[config.mk]
export PLATFORM = ihp-sg13g2
export DESIGN_NAME = store_buffer
export DESIGN_NICKNAME = d
export VERILOG_FILES = /design/src/rtl/store_buffer.sv
export SDC_FILE = /design/constraint.sdc
export NUM_CORES = 1
export LEC_CHECK = 0
export BUFFER_PORTS_ARGS = -buffer_cell sg13g2_buf_4
export CAP_MARGIN = 20
export CORE_ASPECT_RATIO = 0.6
export CORE_MARGIN = 20
export CORE_UTILIZATION = 55
export CTS_CLUSTER_SIZE = 6
export DETAILED_ROUTE_END_ITERATION = 7
export PLACE_DENSITY = 0.8
export SLEW_MARGIN = 20
export SYNTH_ARGS = -nofsm -noshare
export SYNTH_HDL_FRONTEND = slang
export SYNTH_SLANG_ARGS = --single-unit
[constraint.sdc]
create_clock -name clk -period 8.5 [get_ports clk]
set_clock_uncertainty 0.05 [all_clocks]
set_input_delay 1.275 -clock clk [delete_from_list [all_inputs] [get_ports clk]]
set_output_delay 1.275 -clock clk [all_outputs]
set_load 0.01 [all_outputs]
[src/rtl/store_buffer.sv]
// rtl/store_buffer.sv - circular store buffer between core and data_ram with load forwarding
// Stores queue in push order and drain one per cycle whenever the RAM write port is free.
module store_buffer #(
    parameter int n     = 10,
    parameter int m     = 32,
    parameter int DEPTH = 4
) (
    input  logic                       clk,
    input  logic                       rst,
    input  logic                       memwr,
    input  logic [n-1:0]               addr,
    input  logic [m-1:0]               write_data,
    output logic [m-1:0]               read_data,
    output logic                       stall,
    input  logic                       ram_busy,
    output logic                       ram_we,
    output logic [n-1:0]               ram_addr,
    output logic [m-1:0]               ram_wdata,
    input  logic [m-1:0]               ram_rdata,
    output logic [$clog2(DEPTH):0]     fill_level
);

    localparam int AW = $clog2(DEPTH);
    localparam int CW = AW + 1;

    logic [n-1:0]  r_addr [DEPTH];
    logic [m-1:0]  r_data [DEPTH];
    logic [AW-1:0] r_head;
    logic [AW-1:0] r_tail;
    logic [CW-1:0] r_count;

    logic          w_empty;
    logic          w_full;
    logic          w_drain;
    logic          w_push;
    logic          w_fwd_hit;
    logic [m-1:0]  w_fwd_data;
    logic [AW-1:0] w_idx;

    assign w_empty = (r_count == '0);
    assign w_full  = (r_count == CW'(DEPTH));
    assign w_drain = !w_empty && !ram_busy;
    // A full buffer only refuses a store when the head cannot leave this cycle.
    assign stall   = memwr && w_full && ram_busy;
    assign w_push  = memwr && !stall;

    assign ram_we     = w_drain;
    assign ram_addr   = w_empty ? '0 : r_addr[r_head];
    assign ram_wdata  = w_empty ? '0 : r_data[r_head];
    assign fill_level = r_count;

    // Walk entries oldest to youngest so the last match wins; the head counts even while draining.
    always_comb begin
        w_fwd_hit  = 1'b0;
        w_fwd_data = '0;
        w_idx      = '0;
        for (int i = 0; i < DEPTH; i++) begin
            w_idx = r_head + AW'(i);
            if ((CW'(i) < r_count) && (r_addr[w_idx] == addr)) begin
                w_fwd_hit  = 1'b1;
                w_fwd_data = r_data[w_idx];
            end
        end
        read_data = w_fwd_hit ? w_fwd_data : ram_rdata;
    end

    always_ff @(posedge clk or posedge rst) begin
        if (rst) begin
            r_head  <= '0;
            r_tail  <= '0;
            r_count <= '0;
            for (int i = 0; i < DEPTH; i++) begin
                r_addr[i] <= '0;
                r_data[i] <= '0;
            end
        end else begin
            if (w_push) begin
                r_addr[r_tail] <= addr;
                r_data[r_tail] <= write_data;
                r_tail         <= r_tail + AW'(1);
            end
            if (w_drain) begin
                r_head <= r_head + AW'(1);
            end
            case ({w_push, w_drain})
                2'b10:   r_count <= r_count + CW'(1);
                2'b01:   r_count <= r_count - CW'(1);
                default: r_count <= r_count;
            endcase
        end
    end

endmodule

==> results.txt, run 1 <==
Period minus WS final: 5.354 ns
flops & latches, synth: 175
placed insts: 1591
dpl ws: 3.629 ns
maximum VDD drop: 4418 uV
clock transition at the registers of the reported paths: 0.03 ns
vias: 11033
Post-DP HPWL: 42270 microns
critical path fanouts, max: 8
TritonCTS clock tree: built
syn_nets: 1469
Net Sw Frac: 0.3258
final hold vios: 0
Yosys Warn Count: 1
most frequently used flop master after synthesis: dfrbpq_1
area share of and/or/nand/nor cells after synthesis: 0.1819
worst hold stages: 2
number of global-route vias before repair: 11590
Worst-Skew Late Latency: 0.38 ns
H-tree depth: 5
MaxCap Viol Count: 0
Cells after Synth: 1391
synthesis-to-layout area growth: 12.06%
n_taps: 0
Setup Viol. Count Final: 0
max_slew headroom: 0.8060
initial antenna violation count: 0
total CTS buffers: 49
Worst-Margin Slew: 0.4865 ns
Initial Utilization: 0.5720
PortBufs: 156
core area: 43590 sq um
Total Nets Final: 1720
clk buf depth: 3
CP Launch Type: register
Detailed Route WL: 53650 microns
# diodes: 0
Final ANT Viol Nets: 0
synth top area cells: dfrbpq_1, mux2_1, nand3_1
NetSw: 0.001790 W
clock share of power: 0.154
Final Wtd Congestion: 0.5129
GRT Total Usage: 0.1070
Synth Cell Area: 24930 sq um
DRC Markers: 0
DR vias/cell: 6.666
status: complete, but fails checks
Hold-fix buffers, CTS: 0
max-fanout violation count: 1
Final TNS setup: 0 ns
CTS resizes: 0
router iterations before antenna repair: 4
io pins: 157
XOR/XNOR share of the synthesized area: 0.02853
total gr overflow: 0
DIE AREA: 64530 sq um
die height: 204.9 microns
register area: 8573 sq um
worst setup margin: 3.146 ns
FP Rows: 42
LEAKAGE: 1196 nW
WL/cell: 32.41 microns
Die W: 314.9 microns
violated checks: fanout limit
first-pass GRT wire length: 81760 microns
Pint: 0.003704 W
crit path DAT: 4.03 ns
mux contribution to synthesized area: 0.3017
Required @ worst endpoint: 7.17 ns
area of the multi-input gates: 14110 sq um
post-synthesis compound-gate area fraction: 0.05370
share of cells above drive strength 1: 0.1903
fillers: 2101
CP Capture Type: primary output
clk root buf: buf_8
Post-CTS Setup Bufs: 0
Synth area leader: dfrbpq_1
Layout Cells excl Fill: 1655
Finished Core Util: 0.6410
Mapped Avg Cell Area: 17.92 sq um
PwrDens: 196.7 nW/um^2
Hold Crit Class: register to register
FMAX: 186.8 MHz
final worst-path cycle share: 0.6298
clk sink count: 175
final hold slack: 0.2491 ns
sequential area share after synthesis: 0.3438
Detailed Route Iter0 Violations: 635
R2R depth: 9
pin count of the biggest net entering global routing: 17
Gate power share: 0.496
Netlist cell types: 37
largest family of logic cells by synthesized area: multiplexers
Setup CP Type: register to primary output
Synth top area share: 0.3438
sequential fraction of design power: 0.349
Slew Viols, Final: 0
unrepaired setup endpoints after global routing: no
## cells in the mapped netlist, types with 16 or more instances
master and n:
a21oi_2 32, buf_1 27, buf_16 19, buf_2 66
buf_4 17, dfrbpq_1 175, mux2_1 393, nand2_1 107
nand2_2 30, nand2b_1 66, nand3_1 112, nand4_1 38
nor2_1 16, nor2b_1 42, nor3_2 30, o21ai_1 78
xnor2_1 47
## cell families (layout without fill, tap and decap cells)
logic type / after synthesis / count (layout)
simple gates: 479 / 479
mux: 409 / 409
flops: 175 / 175
buf+inv: 153 / 417
compound gates: 126 / 126
xor+xnor: 49 / 49
## worst paths after layout
kind                          startpoint       endpoint  slack [ns]
setup / recovery               r_head[1]  read_data[17]        3.15
hold / removal                 r_addr[1]      r_addr[1]        0.25
setup reg to reg           fill_level[1]     r_data[68]        6.05
hold reg to reg                r_addr[1]      r_addr[1]        0.25
max in group asynchronous            rst     r_data[70]        5.30
min in group asynchronous            rst    r_data[123]        1.19
## registers in the layout, indices dropped and copies added (netlist names)
signal      cells
r_data        128
fill_level      3
r_addr         40
r_head          2
r_tail          2
## power by group through the flow
stage	Sequential [W]	Combinational (W)	Clock, W
floorplan	0.00183	0.00209	0
global route	0.00196	0.00292	0.000884
finish	0.00192	0.00273	0.000847
global placement	0.00190	0.00264	0
CTS	0.00192	0.00271	0.000848
detailed placement	0.00192	0.00269	0
## metrics by stage
step / instance area (sq um) / total power, W
floorplan: 24930 / 0.003925
global placement: 26350 / 0.004536
detailed placement: 26350 / 0.004605
CTS: 27940 / 0.005474
global route: 27940 / 0.005768
finish: 27940 / 0.005495
## worst max-delay path: stages (launching register included)
cell and delay [ns]:
dfrbpq_1 0.24, buf_1 0.20, buf_1 0.24, buf_1 0.22
buf_1 0.24, buf_1 0.27, mux2_1 0.24, mux2_1 0.14
xnor2_1 0.09, nand4_1 0.12, a221oi_1 0.19, buf_1 0.21
buf_1 0.23, buf_1 0.22, buf_1 0.22, buf_1 0.23
a21oi_2 0.09, o21ai_1 0.06, nand3_1 0.10, buf_4 0.09
## placed cells by master, fill, tap and decap left out, types with 7 or more instances in the layout
master / instances
mux2_1: 393
buf_1: 185
dfrbpq_1: 175
buf_4: 156
nand3_1: 112
nand2_1: 107
o21ai_1: 78
nand2b_1: 66
xnor2_1: 47
nor2b_1: 42
nand4_1: 38
buf_8: 33
a21oi_2: 32
nand2_2: 30
nor3_2: 30
inv_1: 26
nor2_1: 16
buf_16: 16
nor3_1: 13
mux2_2: 12
a21oi_1: 10
or2_1: 7
## cell type report
cell class              instances  share of cell area
multi-input cells            1063              0.5049
clock buffers                  49             0.05383
flip-flops and latches        175              0.3068
clock inverters                15            0.002922
repair buffers                341              0.1291
inverters                      12            0.002403
## per-layer routing
layer | vias to the layer above | GRT usage | wire [microns]
Metal2 | 5175 | 0.2507 | 27130
Metal4 | 6 | 0.001993 | 1570
Metal3 | 300 | 0.1822 | 24910
Metal1 | 5552 | - | -
Metal5 | - | 0 | 35
No activity file was read; power rests on OpenSTA's default activity.
==> run 2: changes to the inputs <==
PLACE_DENSITY = 0.83   (was 0.8)
clock period = 4.9 ns   (was 8.5 ns; I/O delays follow)
==> results.txt, run 2 (synthesis gave the netlist of run 1 again) <==
DIE AREA: 64530 sq um (unchanged)
Die W: 314.9 microns (unchanged)
total CTS buffers: 49 (unchanged)
Setup Viol. Count Final: 0 (unchanged)
NetSw: 0.003148 W (was 0.001790 W)
PortBufs: 156 (unchanged)
reg2reg start: fill_level[2] (was fill_level[1])
final worst-path cycle share: 0.8780
Top cell by count, worst path: buf_1 (unchanged)
WL/cell: 33.12 microns (was 32.41 microns)
io pins: 157 (unchanged)
TritonCTS clock tree: built (unchanged)
clk sink count: 175 (unchanged)
DRC Markers: 0 (unchanged)
pin count of the biggest net entering global routing: 17 (unchanged)
core area: 43590 sq um (unchanged)
crit path DAT: 3.52 ns (was 4.03 ns)
CP bufs+invs: 10 (was 11)
status: complete, but fails checks (unchanged)
Largest Register: r_data (unchanged)
Period minus WS final: 4.302 ns
vias: 11150 (was 11033)
maximum VDD drop: 6318 uV (was 4418 uV)
final hold vios: 0 (unchanged)
max reg flops: 128 (unchanged)
clock share of power: 0.154 (about the same)
Hold Startpoint: r_addr[7] (was r_addr[1])
Hold-fix buffers, CTS: 0 (unchanged)
Detailed Route Iter0 Violations: 748 (was 635)
CP Capture Type: primary output (unchanged)
clk root buf: buf_8 (unchanged)
Slew Viols, Final: 0 (unchanged)
total gr overflow: 0 (unchanged)
router iterations before antenna repair: 4 (unchanged)
H-tree depth: 5 (unchanged)
sequential fraction of design power: 0.347 (was 0.349)
Largest delay share family, worst path: buffers and inverters (unchanged)
Detailed Route WL: 54670 microns (was 53650 microns)
LEAKAGE: 1204 nW (was 1196 nW)
fillers: 2106 (was 2101)
final hold slack: 0.2584 ns (was 0.2491 ns)
die height: 204.9 microns (unchanged)
share of cells above drive strength 1: 0.1908 (was 0.1903)
Initial Utilization: 0.5720 (unchanged)
Critical-path top delay cell: buf_1 (unchanged)
max_slew headroom: 0.7283 (was 0.8060)
CP Launch Type: register (unchanged)
Hold Crit Class: register to register (unchanged)
crit path cell chain: buf_1, buf_1, buf_1, mux2_1, xnor2_1, nand3_1, a221oi_1, buf_1, buf_1, buf_1, buf_1, buf_1, buf_1, a21oi_2, o21ai_1, nand3_1, buf_4 (was buf_1, buf_1, buf_1, buf_1, buf_1, mux2_1, mux2_1, xnor2_1, nand4_1, a221oi_1, buf_1, buf_1, buf_1, buf_1, buf_1, a21oi_2, o21ai_1, nand3_1, buf_4)
first-pass GRT wire length: 84420 microns (was 81760 microns)
GRT Total Usage: 0.1102 (was 0.1070)
n_taps: 0 (unchanged)
Total Nets Final: 1716 (was 1720)
Final ANT Viol Nets: 0 (unchanged)
Required @ worst endpoint: 4.12 ns (was 7.17 ns)
number of global-route vias before repair: 11606 (was 11590)
MaxCap Viol Count: 0 (unchanged)
Final Wtd Congestion: 0.5267 (was 0.5129)
Worst-Skew Late Latency: 0.37 ns (was 0.38 ns)
Post-DP HPWL: 43080 microns (was 42270 microns)
unrepaired setup endpoints after global routing: no (unchanged)
max-fanout violation count: 1 (unchanged)
Gate power share: 0.499 (was 0.496)
CP Launch Point: r_head[1] (unchanged)
CTS resizes: 0 (unchanged)
initial antenna violation count: 0 (unchanged)
Setup CP Type: register to primary output (unchanged)
# diodes: 0 (unchanged)
DR vias/cell: 6.753 (was 6.666)
FP Rows: 42 (unchanged)
Final TNS setup: 0 ns (unchanged)
Post-CTS Setup Bufs: 0 (unchanged)
Worst-Margin Slew: 0.6814 ns (was 0.4865 ns)
Pint: 0.006423 W (was 0.003704 W)
clock transition at the registers of the reported paths: 0.03 ns (about the same)
critical path fanouts, max: 8 (unchanged)
violated checks: fanout limit (unchanged)
PwrDens: 343.0 nW/um^2 (was 196.7 nW/um^2)
clk buf depth: 3 (unchanged)
commonest non-fill, non-tap cell in the layout: mux2_1 (unchanged)
Net Sw Frac: 0.3289 (was 0.3258)
FMAX: 232.4 MHz
most frequent cells in the layout: mux2_1, buf_1, dfrbpq_1 (unchanged)
synthesis-to-layout area growth: 11.94% (was 12.06%)
CP peak stage delay: 0.24 ns (was 0.27 ns)
[run 2: changes by cell type in the layout (fill, tap and decap cells not counted), sizes merged]
| cell | previous run | this run |
|---|---|---|
| buf | 390 | 386 |
[run 2: worst paths after layout]
| path | endpoint | slack (ns) | cells past startpoint |
|---|---|---|---|
| min | r_addr[7] | 0.26 | 2 |
| max in group asynchronous | r_data[31] | 3.02 | 7 |
| min in group asynchronous | r_data[86] | 0.79 | 3 |
| max reg2reg | r_addr[15] | 2.59 | 8 |
| max | read_data[17] | 0.60 | 17 |
| min reg2reg | r_addr[7] | 0.26 | 2 |
[run 2: power by group through the flow]
stage | Sequential, W | Clock, W | Combinational [W]
finish | 0.00332 | 0.00148 | 0.00478
global route | 0.00338 | 0.00154 | 0.00513
CTS | 0.00331 | 0.00148 | 0.00474
detailed placement | 0.00332 | 0 | 0.00470
global placement | 0.00329 | 0 | 0.00459
floorplan | 0.00318 | 0 | 0.00363
[run 2: cell type report]
| cell class | count | area [sq um] | share of cell area |
|---|---|---|---|
| timing repair buffer | 337 | 3578 | 0.1282 |
| sequential | 175 | 8573 | 0.3072 |
| clock buffer | 49 | 1504 | 0.05389 |
| multi-input combinational | 1063 | 14110 | 0.5054 |
| clock inverter | 15 | 81.65 | 0.002925 |
| inverter | 12 | 67.13 | 0.002405 |
[run 2: per-stage QoR]
stage	cell area [sq um]	total power, W	instances	util	setup WS (ns)
final	27910	0.009572	1651	0.6403	0.5977
after global routing	27910	0.01006	1651	0.6403	0.3556
after CTS	27910	0.009532	1651	0.6403	0.5988
after detailed placement	26330	0.008020	1587	0.6039	1.008
after global placement	26330	0.007875	1587	0.6039	1.174
after floorplan	24930	0.006809	1391	-	0.9338
[run 2: routing by layer]
layer | routed length [microns] | global-route usage | part of all wire | vias up
Metal3 | 25160 | 0.1858 | 0.46 | 350
Metal1 | - | - | - | 5545
Metal5 | 73 | 0 | 0.0013 | -
Metal4 | 1806 | 0.002325 | 0.033 | 8
Metal2 | 27630 | 0.2601 | 0.51 | 5247
[run 2: worst register-to-register path: cells and delay by family, from the launching register on]
family	cells	stage delay [ns]
simple gates	4	0.90
buf+inv	3	0.81
flops	1	0.22
mux	1	0.22
==> run 3: changes to the inputs <==
--- a/config.mk
+++ b/config.mk
@@ -13,4 +13,5 @@
 export CTS_CLUSTER_SIZE = 6
 export DETAILED_ROUTE_END_ITERATION = 7
+export GPL_TIMING_DRIVEN = 0
 export PLACE_DENSITY = 0.83
 export SLEW_MARGIN = 20
==> constraint.sdc (replaced) <==
create_clock -name clk -period 4.9 [get_ports clk]
set_clock_uncertainty 0.05 [all_clocks]
set_input_delay 0.245 -clock clk [delete_from_list [all_inputs] [get_ports clk]]
set_output_delay 0.245 -clock clk [all_outputs]
set_load 0.01 [all_outputs]
==> results.txt, run 3 (synthesis gave the netlist of run 1 again) <==
status: complete, but fails checks (unchanged)
violated checks: fanout limit (unchanged)
fillers: 1932 (was 2106)
pin count of the biggest net entering global routing: 17 (unchanged)
placed insts: 1676 (was 1587)
Total Nets Final: 1834 (was 1716)
total gr overflow: 0 (unchanged)
FP Rows: 42 (unchanged)
max_slew headroom: 0.8011 (was 0.7283)
router iterations before antenna repair: 5 (was 4)
Min-Delay Endpoint: r_data[110] (was r_addr[7])
GRT Total Usage: 0.1343 (was 0.1102)
H-tree depth: 5 (unchanged)
n_taps: 0 (unchanged)
fin area: 30100 sq um (was 27910 sq um)
core area: 43590 sq um (unchanged)
share of cells above drive strength 1: 0.2357 (was 0.1908)
Detailed Route WL: 67260 microns (was 54670 microns)
unrepaired setup endpoints after global routing: no (unchanged)
Setup Viol. Count Final: 0 (unchanged)
Layout Cells excl Fill: 1769 (was 1651)
max-fanout violation count: 1 (unchanged)
Slew Viols, Final: 0 (unchanged)
Post-DP HPWL: 52530 microns (was 43080 microns)
synthesis-to-layout area growth: 20.71% (was 11.94%)
WL Metal4: 4467 microns (was 1806 microns)
Worst-Skew Late Latency: 0.38 ns (was 0.37 ns)
crit path DAT: 4.23 ns (was 3.52 ns)
R2R depth: 13 (was 8)
Worst-Margin Slew: 0.4987 ns (was 0.6814 ns)
Detailed Route Iter0 Violations: 1042 (was 748)
Initial Utilization: 0.5720 (unchanged)
worst hold stages: 2 (unchanged)
final worst-path cycle share: 0.9231 (was 0.8780)
commonest non-fill, non-tap cell in the layout: mux2_1 (unchanged)
critical path fanouts, max: 8 (unchanged)
DIE AREA: 64530 sq um (unchanged)
DR vias/cell: 7.031 (was 6.753)
total CTS buffers: 49 (unchanged)
CP Capture Type: primary output (unchanged)
final hold vios: 0 (unchanged)
clk sink count: 175 (unchanged)
Reg2Reg Setup Slack: 2.01 ns (was 2.59 ns)
clk buf depth: 3 (unchanged)
MaxCap Viol Count: 0 (unchanged)
Hold Startpoint: write_data[14] (was r_addr[7])
CTS resizes: 0 (unchanged)
initial antenna violation count: 0 (unchanged)
Period minus WS final: 4.523 ns (was 4.302 ns)
LEAKAGE: 1124 nW (was 1204 nW)
CP Launch Type: register (unchanged)
DRT Metal2 WL: 31430 microns (was 27630 microns)
WL/cell: 38.02 microns (was 33.12 microns)
reg2reg start: r_head[1] (was fill_level[2])
Largest Register: r_data (unchanged)
Finished Core Util: 0.6905 (was 0.6403)
dpl ws: 0.8629 ns (was 1.008 ns)
WL Metal3: 30810 microns (was 25160 microns)
DRC Markers: 0 (unchanged)
PortBufs: 144 (was 156)
max reg flops: 128 (unchanged)
most frequent cells in the layout: mux2_1, dfrbpq_1, buf_1 (was mux2_1, buf_1, dfrbpq_1)
maximum VDD drop: 6650 uV (was 6318 uV)
register area: 8573 sq um (unchanged)
area of the multi-input gates: 14110 sq um (unchanged)
clk root buf: buf_8 (unchanged)
reg-to-reg endpoint: r_head[1] (was r_addr[15])
Final TNS setup: 0 ns (unchanged)
PwrDens: 337.6 nW/um^2 (was 343.0 nW/um^2)
clock transition at the registers of the reported paths: 0.03 ns (about the same)
vias: 12437 (was 11150)
Hold Crit Class: primary input to register (was register to register)
worst setup margin: 0.3766 ns (was 0.5977 ns)
Final Wtd Congestion: 0.5093 (was 0.5267)
FMAX: 221.1 MHz (was 232.4 MHz)
placed inst area: 28050 sq um (was 26330 sq um)
Die W: 314.9 microns (unchanged)
number of global-route vias before repair: 12513 (was 11606)
Final ANT Viol Nets: 0 (unchanged)
Setup CP Type: register to primary output (unchanged)
first-pass GRT wire length: 99250 microns (was 84420 microns)
Required @ worst endpoint: 4.61 ns (was 4.12 ns)
TritonCTS clock tree: built (unchanged)
# diodes: 0 (unchanged)
io pins: 157 (unchanged)
die height: 204.9 microns (unchanged)
[run 3: area by class of cell]
class | count | area share
plain buffers | 141 | 0.07264
clock buffers | 49 | 0.04998
clock inverters | 15 | 0.002713
inverters | 12 | 0.002231
multi-input cells | 1063 | 0.4687
flip-flops and latches | 175 | 0.2848
repair buffers | 314 | 0.1189
[run 3: per-layer routing]
layer / GRT usage / share of wire / up-vias
Metal3: 0.2263 / 0.46 / 764
Metal1: - / - / 5786
Metal5: 0.001809 / 0.0084 / -
Metal2: 0.3125 / 0.47 / 5825
Metal4: 0.005448 / 0.066 / 62
[run 3: how the worst max path moves through the flow]
stage	startpoint	to	depth (start not counted)
final	r_head[1]	read_data[21]	20
after global routing	r_head[1]	read_data[23]	20
after CTS	r_head[1]	read_data[21]	20
after detailed placement	r_head[1]	read_data[21]	20
after global placement	rst	r_data[105]	2
after floorplan	rst	fill_level[0]	1
[run 3: through the flow]
| stage | hold WS [ns] | total power [W] |
|---|---|---|
| 2_1_floorplan | 0.2220 | 0.006809 |
| 3_3_place_gp | 0.2348 | 0.008182 |
| 3_5_place_dp | 0.2392 | 0.008508 |
| 4_1_cts | 0.00003983 | 0.01003 |
| 5_1_grt | 0.0007638 | 0.01058 |
| 6_report | 0.02441 | 0.01016 |
[run 3: repair_timing]
item,4_1_cts,5_1_grt
endpoints found under the hold margin,28,46
hold buffers,11,17
setup buffers,0,0
[run 3: critical path, cell delays in order, from the launching register on]
cell and delay [ns]:
dfrbpq_1 0.21, buf_16 0.09, buf_1 0.30, buf_16 0.16, buf_1 0.29, buf_16 0.16
buf_1 0.28, mux2_1 0.24, mux2_1 0.14, xnor2_1 0.11, nand4_1 0.19, a221oi_1 0.14
buf_2 0.14, buf_16 0.08, buf_1 0.39, buf_16 0.19, buf_1 0.27, a21oi_2 0.11
o21ai_1 0.06, nand3_1 0.16, buf_4 0.12
[run 3: power breakdown]
group	internal, W	switching (W)
sequential	0.00292	0.000371
combinational	0.00279	0.00260
clock	0.000979	0.000502
total	0.00669	0.00347
